[src/rtl/retire_stage.sv]
// In-order commit unit: retires the ROB head entry, updating the arch map and free list,
// issuing stores via a request/grant handshake, redirecting fetch on taken branches and latching halt.
module retire_stage #(
  parameter int XLEN  = 32,
  parameter int PR_W  = 6,
  parameter int CNT_W = 32
) (
  input  logic             clock,
  input  logic             reset,
  input  logic             head_complete,
  input  logic             head_t_valid,
  input  logic [PR_W-1:0]  head_t_idx,
  input  logic             head_t_old_valid,
  input  logic [PR_W-1:0]  head_t_old_idx,
  input  logic             head_halt,
  input  logic             head_wr_mem,
  input  logic [4:0]       head_dest_reg,
  input  logic [XLEN-1:0]  head_npc,
  input  logic [XLEN-1:0]  head_result,
  input  logic [XLEN-1:0]  head_rs2_value,
  input  logic             head_take_branch,
  output logic             retire_ack,
  output logic             amt_we,
  output logic [4:0]       amt_idx,
  output logic [PR_W-1:0]  amt_tag,
  output logic             fl_free_en,
  output logic [PR_W-1:0]  fl_free_tag,
  output logic             mem_req,
  output logic [XLEN-1:0]  mem_addr,
  output logic [XLEN-1:0]  mem_wdata,
  input  logic             mem_gnt,
  output logic             squash,
  output logic [XLEN-1:0]  squash_pc,
  output logic             halted,
  output logic [CNT_W-1:0] retired_count
);

  // state      | meaning
  // RUN        | retiring heads; stores leave for STORE_WAIT
  // STORE_WAIT | store request outstanding, head held until mem_gnt
  // HALTED     | halt retired; nothing more commits until reset
  localparam logic [1:0] RUN        = 2'd0;
  localparam logic [1:0] STORE_WAIT = 2'd1;
  localparam logic [1:0] HALTED     = 2'd2;

  logic [1:0] state;
  logic [1:0] state_nxt;
  logic       ack_raw;
  logic       issue_store;
  logic       set_squash;
  logic       npc_unused;

  // The link value was already written by the execute stage; PC+4 is not needed here.
  assign npc_unused = ^head_npc;

  always_comb begin
    state_nxt   = state;
    ack_raw     = 1'b0;
    issue_store = 1'b0;
    case (state)
      RUN: begin
        // The flush cycle blocks retirement of whatever now sits at the head.
        if (head_complete && !squash) begin
          if (head_halt) begin
            ack_raw   = 1'b1;
            state_nxt = HALTED;
          end else if (head_wr_mem) begin
            issue_store = 1'b1;
            state_nxt   = STORE_WAIT;
          end else begin
            ack_raw = 1'b1;
          end
        end
      end
      STORE_WAIT: begin
        if (mem_gnt) begin
          ack_raw   = 1'b1;
          state_nxt = RUN;
        end
      end
      HALTED: begin
        state_nxt = HALTED;
      end
      default: begin
        state_nxt = RUN;
      end
    endcase
  end

  // Gating with reset keeps every combinational output at zero while reset is held.
  assign retire_ack  = ack_raw & reset;
  assign amt_we      = retire_ack & head_t_valid & (head_dest_reg != 5'd0);
  assign amt_idx     = retire_ack ? head_dest_reg : 5'd0;
  assign amt_tag     = retire_ack ? head_t_idx : '0;
  assign fl_free_en  = retire_ack & head_t_old_valid;
  assign fl_free_tag = retire_ack ? head_t_old_idx : '0;

  assign set_squash  = retire_ack & head_take_branch & ~head_halt;

  always_ff @(posedge clock or negedge reset) begin
    if (!reset) begin
      state         <= RUN;
      mem_req       <= 1'b0;
      mem_addr      <= '0;
      mem_wdata     <= '0;
      squash        <= 1'b0;
      squash_pc     <= '0;
      halted        <= 1'b0;
      retired_count <= '0;
    end else begin
      state  <= state_nxt;
      squash <= set_squash;
      if (set_squash) begin
        squash_pc <= head_result;
      end
      if (retire_ack) begin
        retired_count <= retired_count + {{(CNT_W-1){1'b0}}, 1'b1};
      end
      if (state == RUN && state_nxt == HALTED) begin
        halted <= 1'b1;
      end
      if (issue_store) begin
        mem_req   <= 1'b1;
        mem_addr  <= head_result;
        mem_wdata <= head_rs2_value;
      end else if (state == STORE_WAIT && mem_gnt) begin
        mem_req <= 1'b0;
      end
    end
  end

endmodule
[config.mk]
export PLATFORM = ihp-sg13g2
export DESIGN_NAME = retire_stage
export DESIGN_NICKNAME = d
export VERILOG_FILES = /design/src/rtl/retire_stage.sv
export SDC_FILE = /design/constraint.sdc
export NUM_CORES = 1
export LEC_CHECK = 0
export BUFFER_PORTS_ARGS = -buffer_cell sg13g2_buf_1
export CAP_MARGIN = 5
export CORE_MARGIN = 20
export CORE_UTILIZATION = 46
export CTS_CLUSTER_DIAMETER = 40
export DETAILED_ROUTE_END_ITERATION = 10
export GPL_TIMING_DRIVEN = 0
export PLACE_DENSITY = 0.79
export REMOVE_ABC_BUFFERS = 1
export SETUP_SLACK_MARGIN = 0.15
export SKIP_LAST_GASP = 1
export SYNTH_ARGS = -nofsm -noshare
export SYNTH_HDL_FRONTEND = slang
export SYNTH_SLANG_ARGS = --single-unit
[constraint.sdc]
create_clock -name clock -period 1.54 [get_ports clock]
set_clock_uncertainty 0.15 [all_clocks]
set_input_delay 0.077 -clock clock [delete_from_list [all_inputs] [get_ports clock]]
set_output_delay 0.077 -clock clock [all_outputs]
set_load 0.01 [all_outputs]
-- Word level (Yosys, flattened, before mapping)
Index checks and enable logic that the tools add are counted.
- flip-flop bits (word level): 133
- latch bits: 0
- bits in writable memories: 0
- memory bits (read-only): 0
- bits of input ports: 122
- output and inout port bits: 151
- logic and storage cells: 45
- memories kept: 0
- add/sub/neg operators: 1
- $mul: 0
- div/mod/pow operators: 0
- $lt $le $gt $ge: 0
- equal/unequal tests: 3
- shift-type cells: 0
- muxes and demuxes: 19
- bitwise gates (word level): 7
- reduce and logical (&&, ||, !) cells: 7
- operators by type and width (operator ; number):
    $add 32x1->32 const B ; 1
    $mux 6 ; 2
    $mux 1 ; 10
    $mux 2 ; 4
    $and 1x1->1 ; 6
    $pmux 2 s3 ; 1
    $mux 5 ; 1
    $reduce_bool 5->1 ; 1
    $eq 2x2->1 const B ; 2
    $logic_and 1x1->1 ; 3
    $eq 2x1->1 const B ; 1
    $logic_not 2->1 ; 1
    $pmux 1 s2 ; 1
    $reduce_bool 2->1 ; 1
    $logic_not 1->1 ; 1
    $not 1->1 ; 1

-- Depth between registers and ports, before layout
Gate-level depths: netlist of the first run.
- word-level depth: 7
- gate-level depth with buffers: 7
- mapped depth without buffers: 5

-- Worst setup path before layout of the first run
No wires, ideal clock.
- path kind: register to register
- start: register squash
- end: register squash_pc[10]
- setup time: 0.122 ns
- data arrival time: 1.108 ns
- required time: 1.268 ns
- path slack: 0.160 ns
- stages on the path, launching flop included: 8
- cell sequence: dfrbpq_1 nand2b_1 or4_1 a21oi_2 and2_1 buf_4 buf_8 mux2_1
- cells in the longest elaborated chain, start to end: 7
- ends and longest elaborated chain (element ; RTL line ; text):
    from (decl) ; 32 ; output logic squash,
    from (signal assigned) ; 112 ; squash <= set_squash;
    $logic_not 1->1 ; 63 ; if (head_complete && !squash) begin
    $logic_and 1x1->1 ; 63 ;
    $mux 1 ; 63 ;
    $pmux 1 s2 ; 60 ; case (state)
    $and 1x1->1 ; 91 ; assign retire_ack = ack_raw & reset;
    $and 1x1->1 (2 in series) ; 98 ; assign set_squash = retire_ack & head_take_branch & ~head_halt;
    to (signal assigned) ; 114 ; squash_pc <= head_result;
    to (decl) ; 33 ; output logic [XLEN-1:0] squash_pc,
Every way passes these cells.
A chain may end at the register's enable or synchronous reset.

-- Final worst setup path of the first run
- start: register squash
- end: output fl_free_tag[2]
- cells in the longest elaborated chain, start to end: 6
- ends and longest elaborated chain (element ; RTL line ; text):
    $logic_not 1->1 ; 63 ;
    $logic_and 1x1->1 ; 63 ;
    $mux 1 ; 63 ;
    $pmux 1 s2 ; 60 ;
    $and 1x1->1 ; 91 ;
    $mux 6 ; 96 ; assign fl_free_tag = retire_ack ? head_t_old_idx : '0;
    to (decl) ; 27 ; output logic [PR_W-1:0] fl_free_tag,
Every way passes these cells.

==> summary.txt, run 1 <==
Run status
  • Failing checks: max-fanout violations, negative setup slack
  • Status: complete, but fails checks

Pwr
  • LEAKAGE: 488.9 nW
  • Total Power: 0.01180 W
  • Power per standard cell area: 776.3 nW/um2
  • Peak VDD IR: 0.006439 V

Clocking
  • CTS tree: done
  • CTS buffer count: 49
  • Clock Latency Late Sink: 360 ps
  • H-tree depth: 5
  • Maximum clock path buffer count: 3
  • Clock transition at path regs: 30 ps
  • Clk root buf: buf_8
  • # clock sinks: 133

Synthesis
  • XOR/XNOR share of the synthesized area: 4.737%
  • Post-Syn Area: 9805 um2
  • Largest family of logic cells by synthesized area: multiplexers
  • Synth top area cells: dfrbpq_1 66%, mux2_1 18%, xnor2_1 4.4%
  • Mux contribution to synthesized area: 17.76%
  • Leading area contributor after synthesis: dfrbpq_1
  • Prevailing post-synth register cell: dfrbpq_1
  • Yosys top cell area share: 66.45%
  • Post-synthesis compound-gate area fraction: 0.7032%
  • Syn Inst Count: 372
  • Most common cell in the netlist: dfrbpq_1
  • Most frequent cells after synthesis: 133 x dfrbpq_1, 96 x mux2_1, 30 x xnor2_1
  • Yosys reg bits: 133
  • Seq/Total Area, Yosys: 66.45%
  • Syn. warnings: 1
  • Yosys cell types: 25
  • Simple-Gate Fraction of Synth Area: 8.549%
  • Synthesized area per cell: 26.36 um2

Timing
  • Max-fanout violation count: 1
  • Worst Setup Slack, final: -51.27 ps
  • Final Max Slew Viols: 0
  • Final hold vios: 0
  • Worst slew pin tran: 270.5 ps
  • # setup viols final: 19
  • Fin crit share: 103.3%
  • Period minus WS final: 1591 ps
  • RSZ-0062 raised after global routing: yes
  • Slew margin rel.: 89.21%
  • Max Fclk: 628.4 MHz

Global routing
  • Largest net degree at the start of global routing: 17
  • GRT overflow: 0
  • Tot GR Track Use: 10.23%
  • Vias in the first global route: 4906
  • Initial antenna violation count: 0
  • First-pass GRT wire length: 39.07 mm

Finish
  • ANT cells: 0
  • Layout fillers: 736
  • Area Overhead vs Synth: 55.07%
  • Final Util: 74.75%
  • Nets@finish: 912
  • Ratio of cells with drive above 1 in the final layout: 13.62%

Floorplanning
  • Top Ports: 273
  • Die footprint: 34590 um2
  • Well Taps: 0
  • Placement Rows: 37
  • Core Region: 20340 um2
  • Initial Util: 48.20%
  • Die span in y: 186.0 um
  • Die width: 186.0 um

Drt
  • Number of DRC markers in iteration 0: 314
  • Routed wire length: 26.94 mm
  • Router iterations before antenna repair: 4
  • Avg WL per Cell: 33.97 um
  • DR vias: 4562
  • # DRC: 0
  • DRT Metal2 WL: 14.73 mm
  • DRT antenna net count: 0
  • DR WL Metal3: 11.40 mm
  • DR WL Metal4: 801 um
  • Via density: 5.753

Setup path
  • Worst setup EP type: primary output
  • Setup crit start: squash
  • FF-to-FF Start: squash
  • CP required: 1310 ps
  • CP Class: flip-flop to primary output
  • Critical path launch point type: flip-flop
  • Arrival time worst endpoint: 1360 ps
  • Crit Path Max Fanout: 4

Placed design
  • PortBufs: 240
  • Gp weighted congestion: 0.6357
  • DP HPWL: 18.36 mm

Run
  • Max-Cap Viols: 0

Min path
  • Hold Path Class: input pin to asynchronous set/reset pin
critical path: stages, from the launching register on:
cell and delay (ps):
dfrbpq_2 180, nand2b_2 110, or4_1 190, a21oi_2 130, buf_8 110, buf_2 80
and2_1 90, buf_2 90
where the power goes:
group | internal [W] | switching [W] | total, W
sequential | 0.00576 | 0.000294 | 0.00606
combinational | 0.000720 | 0.000665 | 0.00138
clock | 0.00308 | 0.00128 | 0.00436
total | 0.00957 | 0.00224 | 0.0118
routing by layer:
metal	part of all wire [%]	track usage, %	vias to the layer above
Metal4	3.0	0.3012	0
Metal2	55	27.10	2193
Metal3	42	14.94	110
Metal1	-	-	2259
Metal5	0	0	-
layout by cell type, fill, tap and decap left out, types with 4 or more instances in the layout:
cell type / instances
dlygate4sd3_1: 71
buf_1: 261
and3_1: 4
mux2_1: 96
and2_1: 25
buf_2: 24
nand4_1: 15
nand2_1: 11
inv_1: 7
dfrbpq_1: 132
buf_8: 45
buf_16: 24
xnor2_1: 30
nand3_1: 13
buf_4: 6
layout make-up:
class	instances	area, um2	share of cell area [%]
inverter	2	10.89	0.07160
clock inverter	5	27.22	0.1790
sequential	133	6517	42.86
clock buffer	49	1504	9.893
timing repair buffer	382	4004	26.34
multi-input combinational	222	3141	20.66
flip-flops by register name, summed over array words and instances (netlist names):
register,cells
mem_addr,32
mem_wdata,32
retired_count,32
squash_pc,32
state,2
halted,1
mem_req,1
squash,1
per-stage QoR:
step	cell area, um2	hold slack (ps)	setup WS [ps]	TNS [ps]	std cells
finish	15200	18.73	-51.27	-420.9	793
global route	15200	33.73	-122.3	-2762	793
CTS	14950	73.71	-90.21	-1355	782
detailed placement	11760	107.0	-843.8	-33970	649
global placement	11380	88.79	-3249	-573990	597
floorplan	9640	8.023	-878.6	-71390	357
path summary, 6_finish.rpt:
check | endpoint | slack (ps) | cells past startpoint
setup / recovery | fl_free_tag[2] | -50 | 7
hold / removal | state[1] | 20 | 3
setup reg to reg | squash_pc[15] | 10 | 9
hold reg to reg | retired_count[31] | 130 | 1
max in group asynchronous | squash_pc[27] | 440 | 5
min in group clock | retired_count[0] | 70 | 6
cells by family after synthesis:
family / count (synthesis)
flops: 133
xor+xnor: 32
simple gates: 88
compound gates: 6
buf+inv: 17
mux: 96
timing repair:
item,CTS,global route
pin swaps,14,20
resized for setup,74,18
endpoints found under the setup margin,124,112
hold buffers,71,0
setup buffers,8,11
hold endpoints to repair,102,0
Power figures use the tool's default switching activity.
==> run 2: changes to the inputs <==
ABC_AREA = 1   (was default)
==> summary.txt, run 2 <==
Floorplanning
  • Die span in y: 187.1 um (+0.61%)
  • Core Region: 21100 um2 (+3.7%)
  • Well Taps: 0 (unchanged)
  • Placement Rows: 38 (+2.7%)
  • Die footprint: 35020 um2 (+1.2%)
  • Die width: 187.1 um (+0.61%)
  • Initial Util: 47.20% (-1.0 points)
  • Top Ports: 273 (unchanged)

Clocking
  • Clk root buf: buf_8
  • Maximum clock path buffer count: 3 (unchanged)
  • Clock Latency Late Sink: 370 ps (about the same)
  • Clock transition at path regs: 30 ps (about the same)
  • # clock sinks: 133 (unchanged)
  • H-tree depth: 5 (unchanged)
  • CTS tree: done
  • CTS buffer count: 49 (unchanged)

Timing
  • Final hold vios: 0 (unchanged)
  • RSZ-0062 raised after global routing: yes
  • # setup viols final: 37 (+18)
  • Max-fanout violation count: 1 (unchanged)
  • Period minus WS final: 1854 ps (+262.4 ps)
  • Setup TNS: -3810 ps (-3389 ps)
  • Fin crit share: 120.4% (+17 points)
  • Hold Slack: 45.30 ps (+26.57 ps)
  • Slew margin rel.: 90.13% (+0.91 points)
  • Worst slew pin tran: 247.5 ps (-22.92 ps)
  • Max Fclk: 539.5 MHz (-14%)
  • Worst Setup Slack, final: -313.7 ps (-262.4 ps)
  • Final Max Slew Viols: 0 (unchanged)

Synthesis
  • Simple-Gate Fraction of Synth Area: 14.01% (+5.5 points)
  • Syn. warnings: 1 (unchanged)
  • Most common cell in the netlist: dfrbpq_1
  • Largest family of logic cells by synthesized area: simple AND/OR/NAND/NOR gates
  • Yosys reg bits: 133 (unchanged)
  • Post-synthesis compound-gate area fraction: 6.651% (+5.9 points)
  • XOR/XNOR share of the synthesized area: 3.061% (-1.7 points)
  • Most frequent cells after synthesis: 133 x dfrbpq_1, 93 x nand2_1, 68 x o21ai_1
  • Yosys cell types: 21 (-16%)
  • Yosys top cell area share: 65.43% (-1.0 points)
  • Syn Inst Count: 512 (+38%)
  • Synth top area cells: dfrbpq_1 65%, nand2_1 6.8%, o21ai_1 6.2%
  • Seq/Total Area, Yosys: 65.43% (-1.0 points)
  • Post-Syn Area: 9957 um2 (+1.6%)
  • Leading area contributor after synthesis: dfrbpq_1
  • Mux contribution to synthesized area: 5.831% (-12 points)
  • Prevailing post-synth register cell: dfrbpq_1
  • Synthesized area per cell: 19.45 um2 (-26%)

Drt
  • Routed wire length: 30.78 mm (+14%)
  • DRT Metal2 WL: 17.63 mm (+20%)
  • # DRC: 0 (unchanged)
  • DR WL Metal4: 1.962 mm (+140%)
  • DR WL Metal3: 11.18 mm (-1.9%)
  • Number of DRC markers in iteration 0: 416 (+32%)
  • Router iterations before antenna repair: 5 (+1)
  • DRT antenna net count: 0 (unchanged)
  • Avg WL per Cell: 31.28 um (-7.9%)
  • Via density: 5.780 (+0.48%)
  • DR vias: 5688 (+25%)

Global routing
  • Tot GR Track Use: 11.13% (+0.90 points)
  • Initial antenna violation count: 0 (unchanged)
  • First-pass GRT wire length: 42.98 mm (+10%)
  • Vias in the first global route: 5584 (+14%)
  • Largest net degree at the start of global routing: 17 (unchanged)
  • GRT overflow: 0 (unchanged)

Setup path
  • Crit Path Max Fanout: 3 (-1)
  • Slowest stage delay, CP: 190 ps (about the same)
  • Worst setup EP type: flip-flop
  • Crit-path leading delay family: simple AND/OR/NAND/NOR gates
  • CP Class: flip-flop to flip-flop
  • WP buf/inv: 2 (-1)
  • Crit-path cells: nand2_2 > nor3_2 > buf_2 > nand3_1 > nor2_1 > nand3_1 > nor3_2 > nand3_1 > nor3_2 > buf_2 > nand3_1 > nand2_1 > nand2_1 > nand2_1 > nand2_1
  • Critical path launch point type: flip-flop
  • CP required: 1640 ps (+330 ps)
  • Worst path slowest cell: dfrbpq_2
  • Arrival time worst endpoint: 1950 ps (+590 ps)

Placed design
  • DP HPWL: 19.16 mm (+4.3%)
  • Placement Cell Area: 11960 um2 (+1.7%)
  • PortBufs: 240 (unchanged)
  • Gp weighted congestion: 0.5503 (-13%)
  • Placed Cells: 788 (+21%)

Finish
  • Area Overhead vs Synth: 63.37%
  • ANT cells: 0 (unchanged)
  • Non-Filler Instances: 984 (+24%)
  • Final Util: 77.11% (+2.4 points)
  • Most frequent cells in the layout: 298 x buf_1, 119 x dfrbpq_1, 82 x nand2_1, 68 x o21ai_1, 68 x dlygate4sd3_1
  • Commonest non-fill, non-tap cell in the layout: buf_1
  • Ratio of cells with drive above 1 in the final layout: 18.39% (+4.8 points)
  • Nets@finish: 1103 (+21%)
  • Finished Cell Area: 16270 um2 (+7.0%)

Pwr
  • Power per standard cell area: 835.2 nW/um2 (+7.6%)
  • LEAKAGE: 480.3 nW (-1.7%)
  • Peak VDD IR: 0.01899 V (+190%)

Run
  • Max-Cap Viols: 0 (unchanged)

Run status
  • Failing checks: max-fanout violations, negative setup slack
  • Status: complete, but fails checks

Min path
  • Hold Path Class: input pin to asynchronous set/reset pin
[run 2: changes by cell type after synthesis, sizes merged, moves of 6 or more]
cell and change:
nor2b +21, o21ai +67, nor3 +9, mux2 -64
buf +6, nor2 +9, inv +61, nand4 -7
nand2 +84, xnor2 -16, and2 -24
[run 2: cell families after synthesis]
group | count (synthesis)
buffers and inverters | 84
and+or+nand+nor | 169
xor gates and xnor gates | 21
muxes | 32
AOI/OAI and AO/OA | 73
DFF | 133
[run 2: per-layer routing]
layer	share of wire [%]	vias up	GRT usage [%]
Metal1	-	2706	-
Metal2	57	2729	31.39
Metal3	36	253	14.38
Metal4	6.4	0	0.8169
Metal5	0	-	0
[run 2: what timing repair did]
item                                   CTS  global route
setup buffers                           54            20
hold buffers                            68             0
endpoints found under the hold margin  100             0
pin swaps                               20            25
setup endpoints to repair              111           122
resized for setup                      113            78
[run 2: area by class of cell]
cell class                      count  area [um2]
Fill cell                         760        4830
Clock buffer                       49        1504
Multi-Input combinational cell    295        3074
Timing Repair Buffer              439        4745
Sequential cell                   133        6541
Clock inverter                      5       27.22
Inverter                           63       377.4
[run 2: worst min-delay path: cells and delay by family]
kind | cells | cell delay (ps)
buffers and inverters | 3 | 350
[run 2: through the flow]
stage          power [W]  setup slack (ps)
4_1_cts          0.01339            -166.8
2_1_floorplan   0.007670             -1096
6_report         0.01359            -313.7
5_1_grt          0.01407            -444.2
3_3_place_gp    0.008743             -5096
3_5_place_dp    0.008792            -812.5
[run 2: path summary, 6_finish.rpt]
| kind | startpoint | end | slack [ps] | depth (start not counted) |
|---|---|---|---|---|
| worst max register to register | retired_count[2] | retired_count[25] | -310 | 15 |
| worst min-delay path | reset | squash_pc[13] | 50 | 3 |
| worst max-delay path | retired_count[2] | retired_count[25] | -310 | 15 |
| max in group asynchronous | reset | mem_wdata[19] | 600 | 5 |
| worst min register to register | halted | halted | 140 | 1 |
| min in group clock | head_complete | retired_count[6] | 80 | 8 |
[run 2: where the power goes]
group          internal, W  total (W)  switching (W)
clock network      0.00308    0.00436        0.00127
logic              0.00112    0.00242        0.00131
registers          0.00634    0.00681       0.000463
total               0.0105     0.0136        0.00304
==> run 3: changes to the inputs <==
CELL_PAD_IN_SITES_DETAIL_PLACEMENT = 2   (was default)
CELL_PAD_IN_SITES_GLOBAL_PLACEMENT = 2   (was default)
CORE_UTILIZATION = 30   (was 46)
PLACE_DENSITY = 0.83   (was 0.79)
==> summary.txt, run 3 (synthesized netlist as in run 2, its figures left out) <==
Run status
  • Status: complete, but fails checks
  • Failing checks: max-fanout violations, negative setup slack

Pwr
  • Power per standard cell area: 788.7 nW/um2 (-5.6%)
  • Peak VDD IR: 0.009881 V (-48%)
  • Total Power: 0.01407 W (+3.5%)
  • LEAKAGE: 1071 nW (+120%)

Drt
  • Avg WL per Cell: 36.58 um (+17%)
  • DR WL Metal3: 13.48 mm (+21%)
  • DR vias: 5822 (+2.4%)
  • Number of DRC markers in iteration 0: 200 (-52%)
  • Via density: 5.571 (-3.6%)
  • # DRC: 0 (unchanged)
  • Routed wire length: 38.23 mm (+24%)
  • DRT antenna net count: 0 (unchanged)
  • Router iterations before antenna repair: 4 (-1)
  • Highest routed layer: Metal4
  • DRT Metal2 WL: 23.70 mm (+34%)
  • DR WL Metal4: 1.049 mm (-47%)

Finish
  • Nets@finish: 1164 (+5.5%)
  • Final Util: 55.18% (-22 points)
  • Finished Cell Area: 17830 um2 (+9.6%)
  • Layout fillers: 1858 (+140%)
  • Area Overhead vs Synth: 79.10%
  • Register area: 6532 um2 (-0.14%)
  • Most frequent cells in the layout: 324 x buf_1, 124 x dfrbpq_1, 70 x dlygate4sd3_1, 68 x o21ai_1, 66 x nand2_1
  • ANT cells: 0 (unchanged)
  • Non-Filler Instances: 1045 (+6.2%)
  • Footprint of the multi-input gates: 3206 um2 (+4.3%)
  • Commonest non-fill, non-tap cell in the layout: buf_1
  • Ratio of cells with drive above 1 in the final layout: 22.97% (+4.6 points)

Min path
  • Hold Crit Start: head_halt
  • Hold Path Class: input pin to flip-flop

Global routing
  • GRT overflow: 0 (unchanged)
  • Initial antenna violation count: 0 (unchanged)
  • First-pass GRT wire length: 52.01 mm (+21%)
  • Largest net degree at the start of global routing: 17 (unchanged)
  • Tot GR Track Use: 9.566% (-1.6 points)
  • Vias in the first global route: 6180 (+11%)

Timing
  • # setup viols final: 82 (+120%)
  • Max Fclk: 475.7 MHz (-12%)
  • Period minus WS final: 2102 ps (+248.3 ps)
  • Worst Setup Slack, final: -562.0 ps (-248.3 ps)
  • Slew margin rel.: 88.72% (-1.4 points)
  • Worst slew pin tran: 282.8 ps (+35.22 ps)
  • Fin crit share: 136.5% (+16 points)
  • Final hold vios: 0 (unchanged)
  • Max-fanout violation count: 1 (unchanged)
  • RSZ-0062 raised after global routing: yes
  • Final Max Slew Viols: 0 (unchanged)

Placed design
  • Gp weighted congestion: 0.5568 (+1.2%)
  • Placement Cell Area: 11950 um2 (about the same)
  • PortBufs: 240 (unchanged)
  • DP HPWL: 22.31 mm (+16%)
  • Placed Cells: 787 (-0.13%)

Floorplanning
  • Core Region: 32320 um2 (+53%)
  • Placement Rows: 47 (+24%)
  • Initial Util: 30.81% (-16 points)
  • Die span in y: 222.2 um (+19%)
  • Top Ports: 273 (unchanged)
  • Die width: 222.2 um (+19%)
  • Die footprint: 49370 um2 (+41%)
  • Well Taps: 0 (unchanged)

Clocking
  • Clock Latency Late Sink: 370 ps (about the same)
  • CTS tree: done
  • CTS buffer count: 49 (unchanged)
  • # clock sinks: 133 (unchanged)
  • Clk root buf: buf_8
  • Clock transition at path regs: 30 ps (about the same)
  • Maximum clock path buffer count: 3 (unchanged)
  • H-tree depth: 5 (unchanged)

Setup path
  • Capture point of the worst path: mem_req
  • Crit Path Max Fanout: 3 (unchanged)
  • FF-to-FF Start: state[1]
  • WP depth: 22 (+7)
  • Worst setup EP type: flip-flop
  • CP Class: flip-flop to flip-flop
  • Crit-path leading delay family: buffers and inverters
  • Crit-path cells: inv_4 > nand3_1 > buf_1 > buf_1 > buf_2 > buf_1 > buf_1 > buf_1 > buf_1 > buf_1 > buf_1 > buf_1 > buf_2 > buf_1 > buf_1 > buf_1 > buf_2 > buf_2 > buf_1 > buf_1 > nand2_2 > nand2_2
  • Reg2Reg Setup Slack: -560 ps (-250 ps)
  • Crit path top cell by count: buf_1
  • Arrival time worst endpoint: 2200 ps (+250 ps)
  • Critical path launch point type: flip-flop
  • CP required: 1640 ps (about the same)
  • Worst path slowest cell: dfrbpq_2
  • R2R depth: 22 (+7)
  • Slowest stage delay, CP: 200 ps (about the same)
  • Setup crit start: state[1]
  • RR Endpoint: mem_req
  • WP buf/inv: 19 (+17)

Run
  • Max-Cap Viols: 0 (unchanged)
[run 3: cell count changes in the layout (fill, tap and decap cells not counted), moves of 3 or more]
cell      change
buf_1        +26
buf_16       +20
buf_4         -3
buf_8        +15
dfrbpq_1      +5
dfrbpq_2      -5
nand2_1      -16
nand2_2      +16
nor2b_1       -8
nor2b_2       +8
nor3_1        -3
nor3_2        +3
[run 3: layout make-up]
class	count	area share (%)
repair buffers	500	34.72
clock inverters	5	0.1526
multi-input cells	295	17.98
flip-flops and latches	133	36.63
clock buffers	49	8.434
inverters	63	2.086
[run 3: worst register-to-register path, stage by stage, from the launching register on]
cell and delay, ps:
dfrbpq_2 200, inv_4 40, nand3_1 130, buf_1 110, buf_1 80, buf_2 90, buf_1 70, buf_1 60
buf_1 60, buf_1 70, buf_1 70, buf_1 70, buf_1 70, buf_2 90, buf_1 90, buf_1 80
buf_1 70, buf_2 80, buf_2 80, buf_1 70, buf_1 70, nand2_2 40, nand2_2 50
[run 3: report_power, final]
group / switching [W] / internal (W) / total (W)
sequential: 0.000467 / 0.00634 / 0.00681
combinational: 0.00147 / 0.00135 / 0.00282
clock: 0.00135 / 0.00309 / 0.00444
total: 0.00328 / 0.0108 / 0.0141
[run 3: per-layer routing]
metal	vias up	global-route usage, %
Metal2	2905	27.39
Metal5	-	0
Metal1	2831	-
Metal3	86	12.41
Metal4	0	0.1617
[run 3: worst min-delay path by stage]
stage,slack (ps),end,depth (start not counted)
finish,90,squash_pc[24],7
global route,90,mem_wdata[13],3
CTS,30,retired_count[6],7
detailed placement,100,state[0],2
global placement,90,state[0],2
floorplan,8,state[0],1
[run 3: metrics by stage]
step	setup WS, ps	hold WS (ps)	TNS, ps
3_5_place_dp	-857.6	102.2	-30530
6_report	-562.0	93.92	-19970
3_3_place_gp	-5768	89.99	-777480
5_1_grt	-625.6	91.05	-27820
4_1_cts	-238.6	32.07	-5586
2_1_floorplan	-1096	7.932	-100870
[run 3: what timing repair did]
| action | in CTS | in global routing |
|---|---|---|
| pin swaps | 28 | 40 |
| endpoints found under the hold margin | 101 | 0 |
| setup endpoints to repair | 114 | 138 |
| setup buffers | 88 | 46 |
| hold buffers | 71 | 0 |
| gates cloned | 0 | 0 |
| gates resized for setup | 134 | 169 |
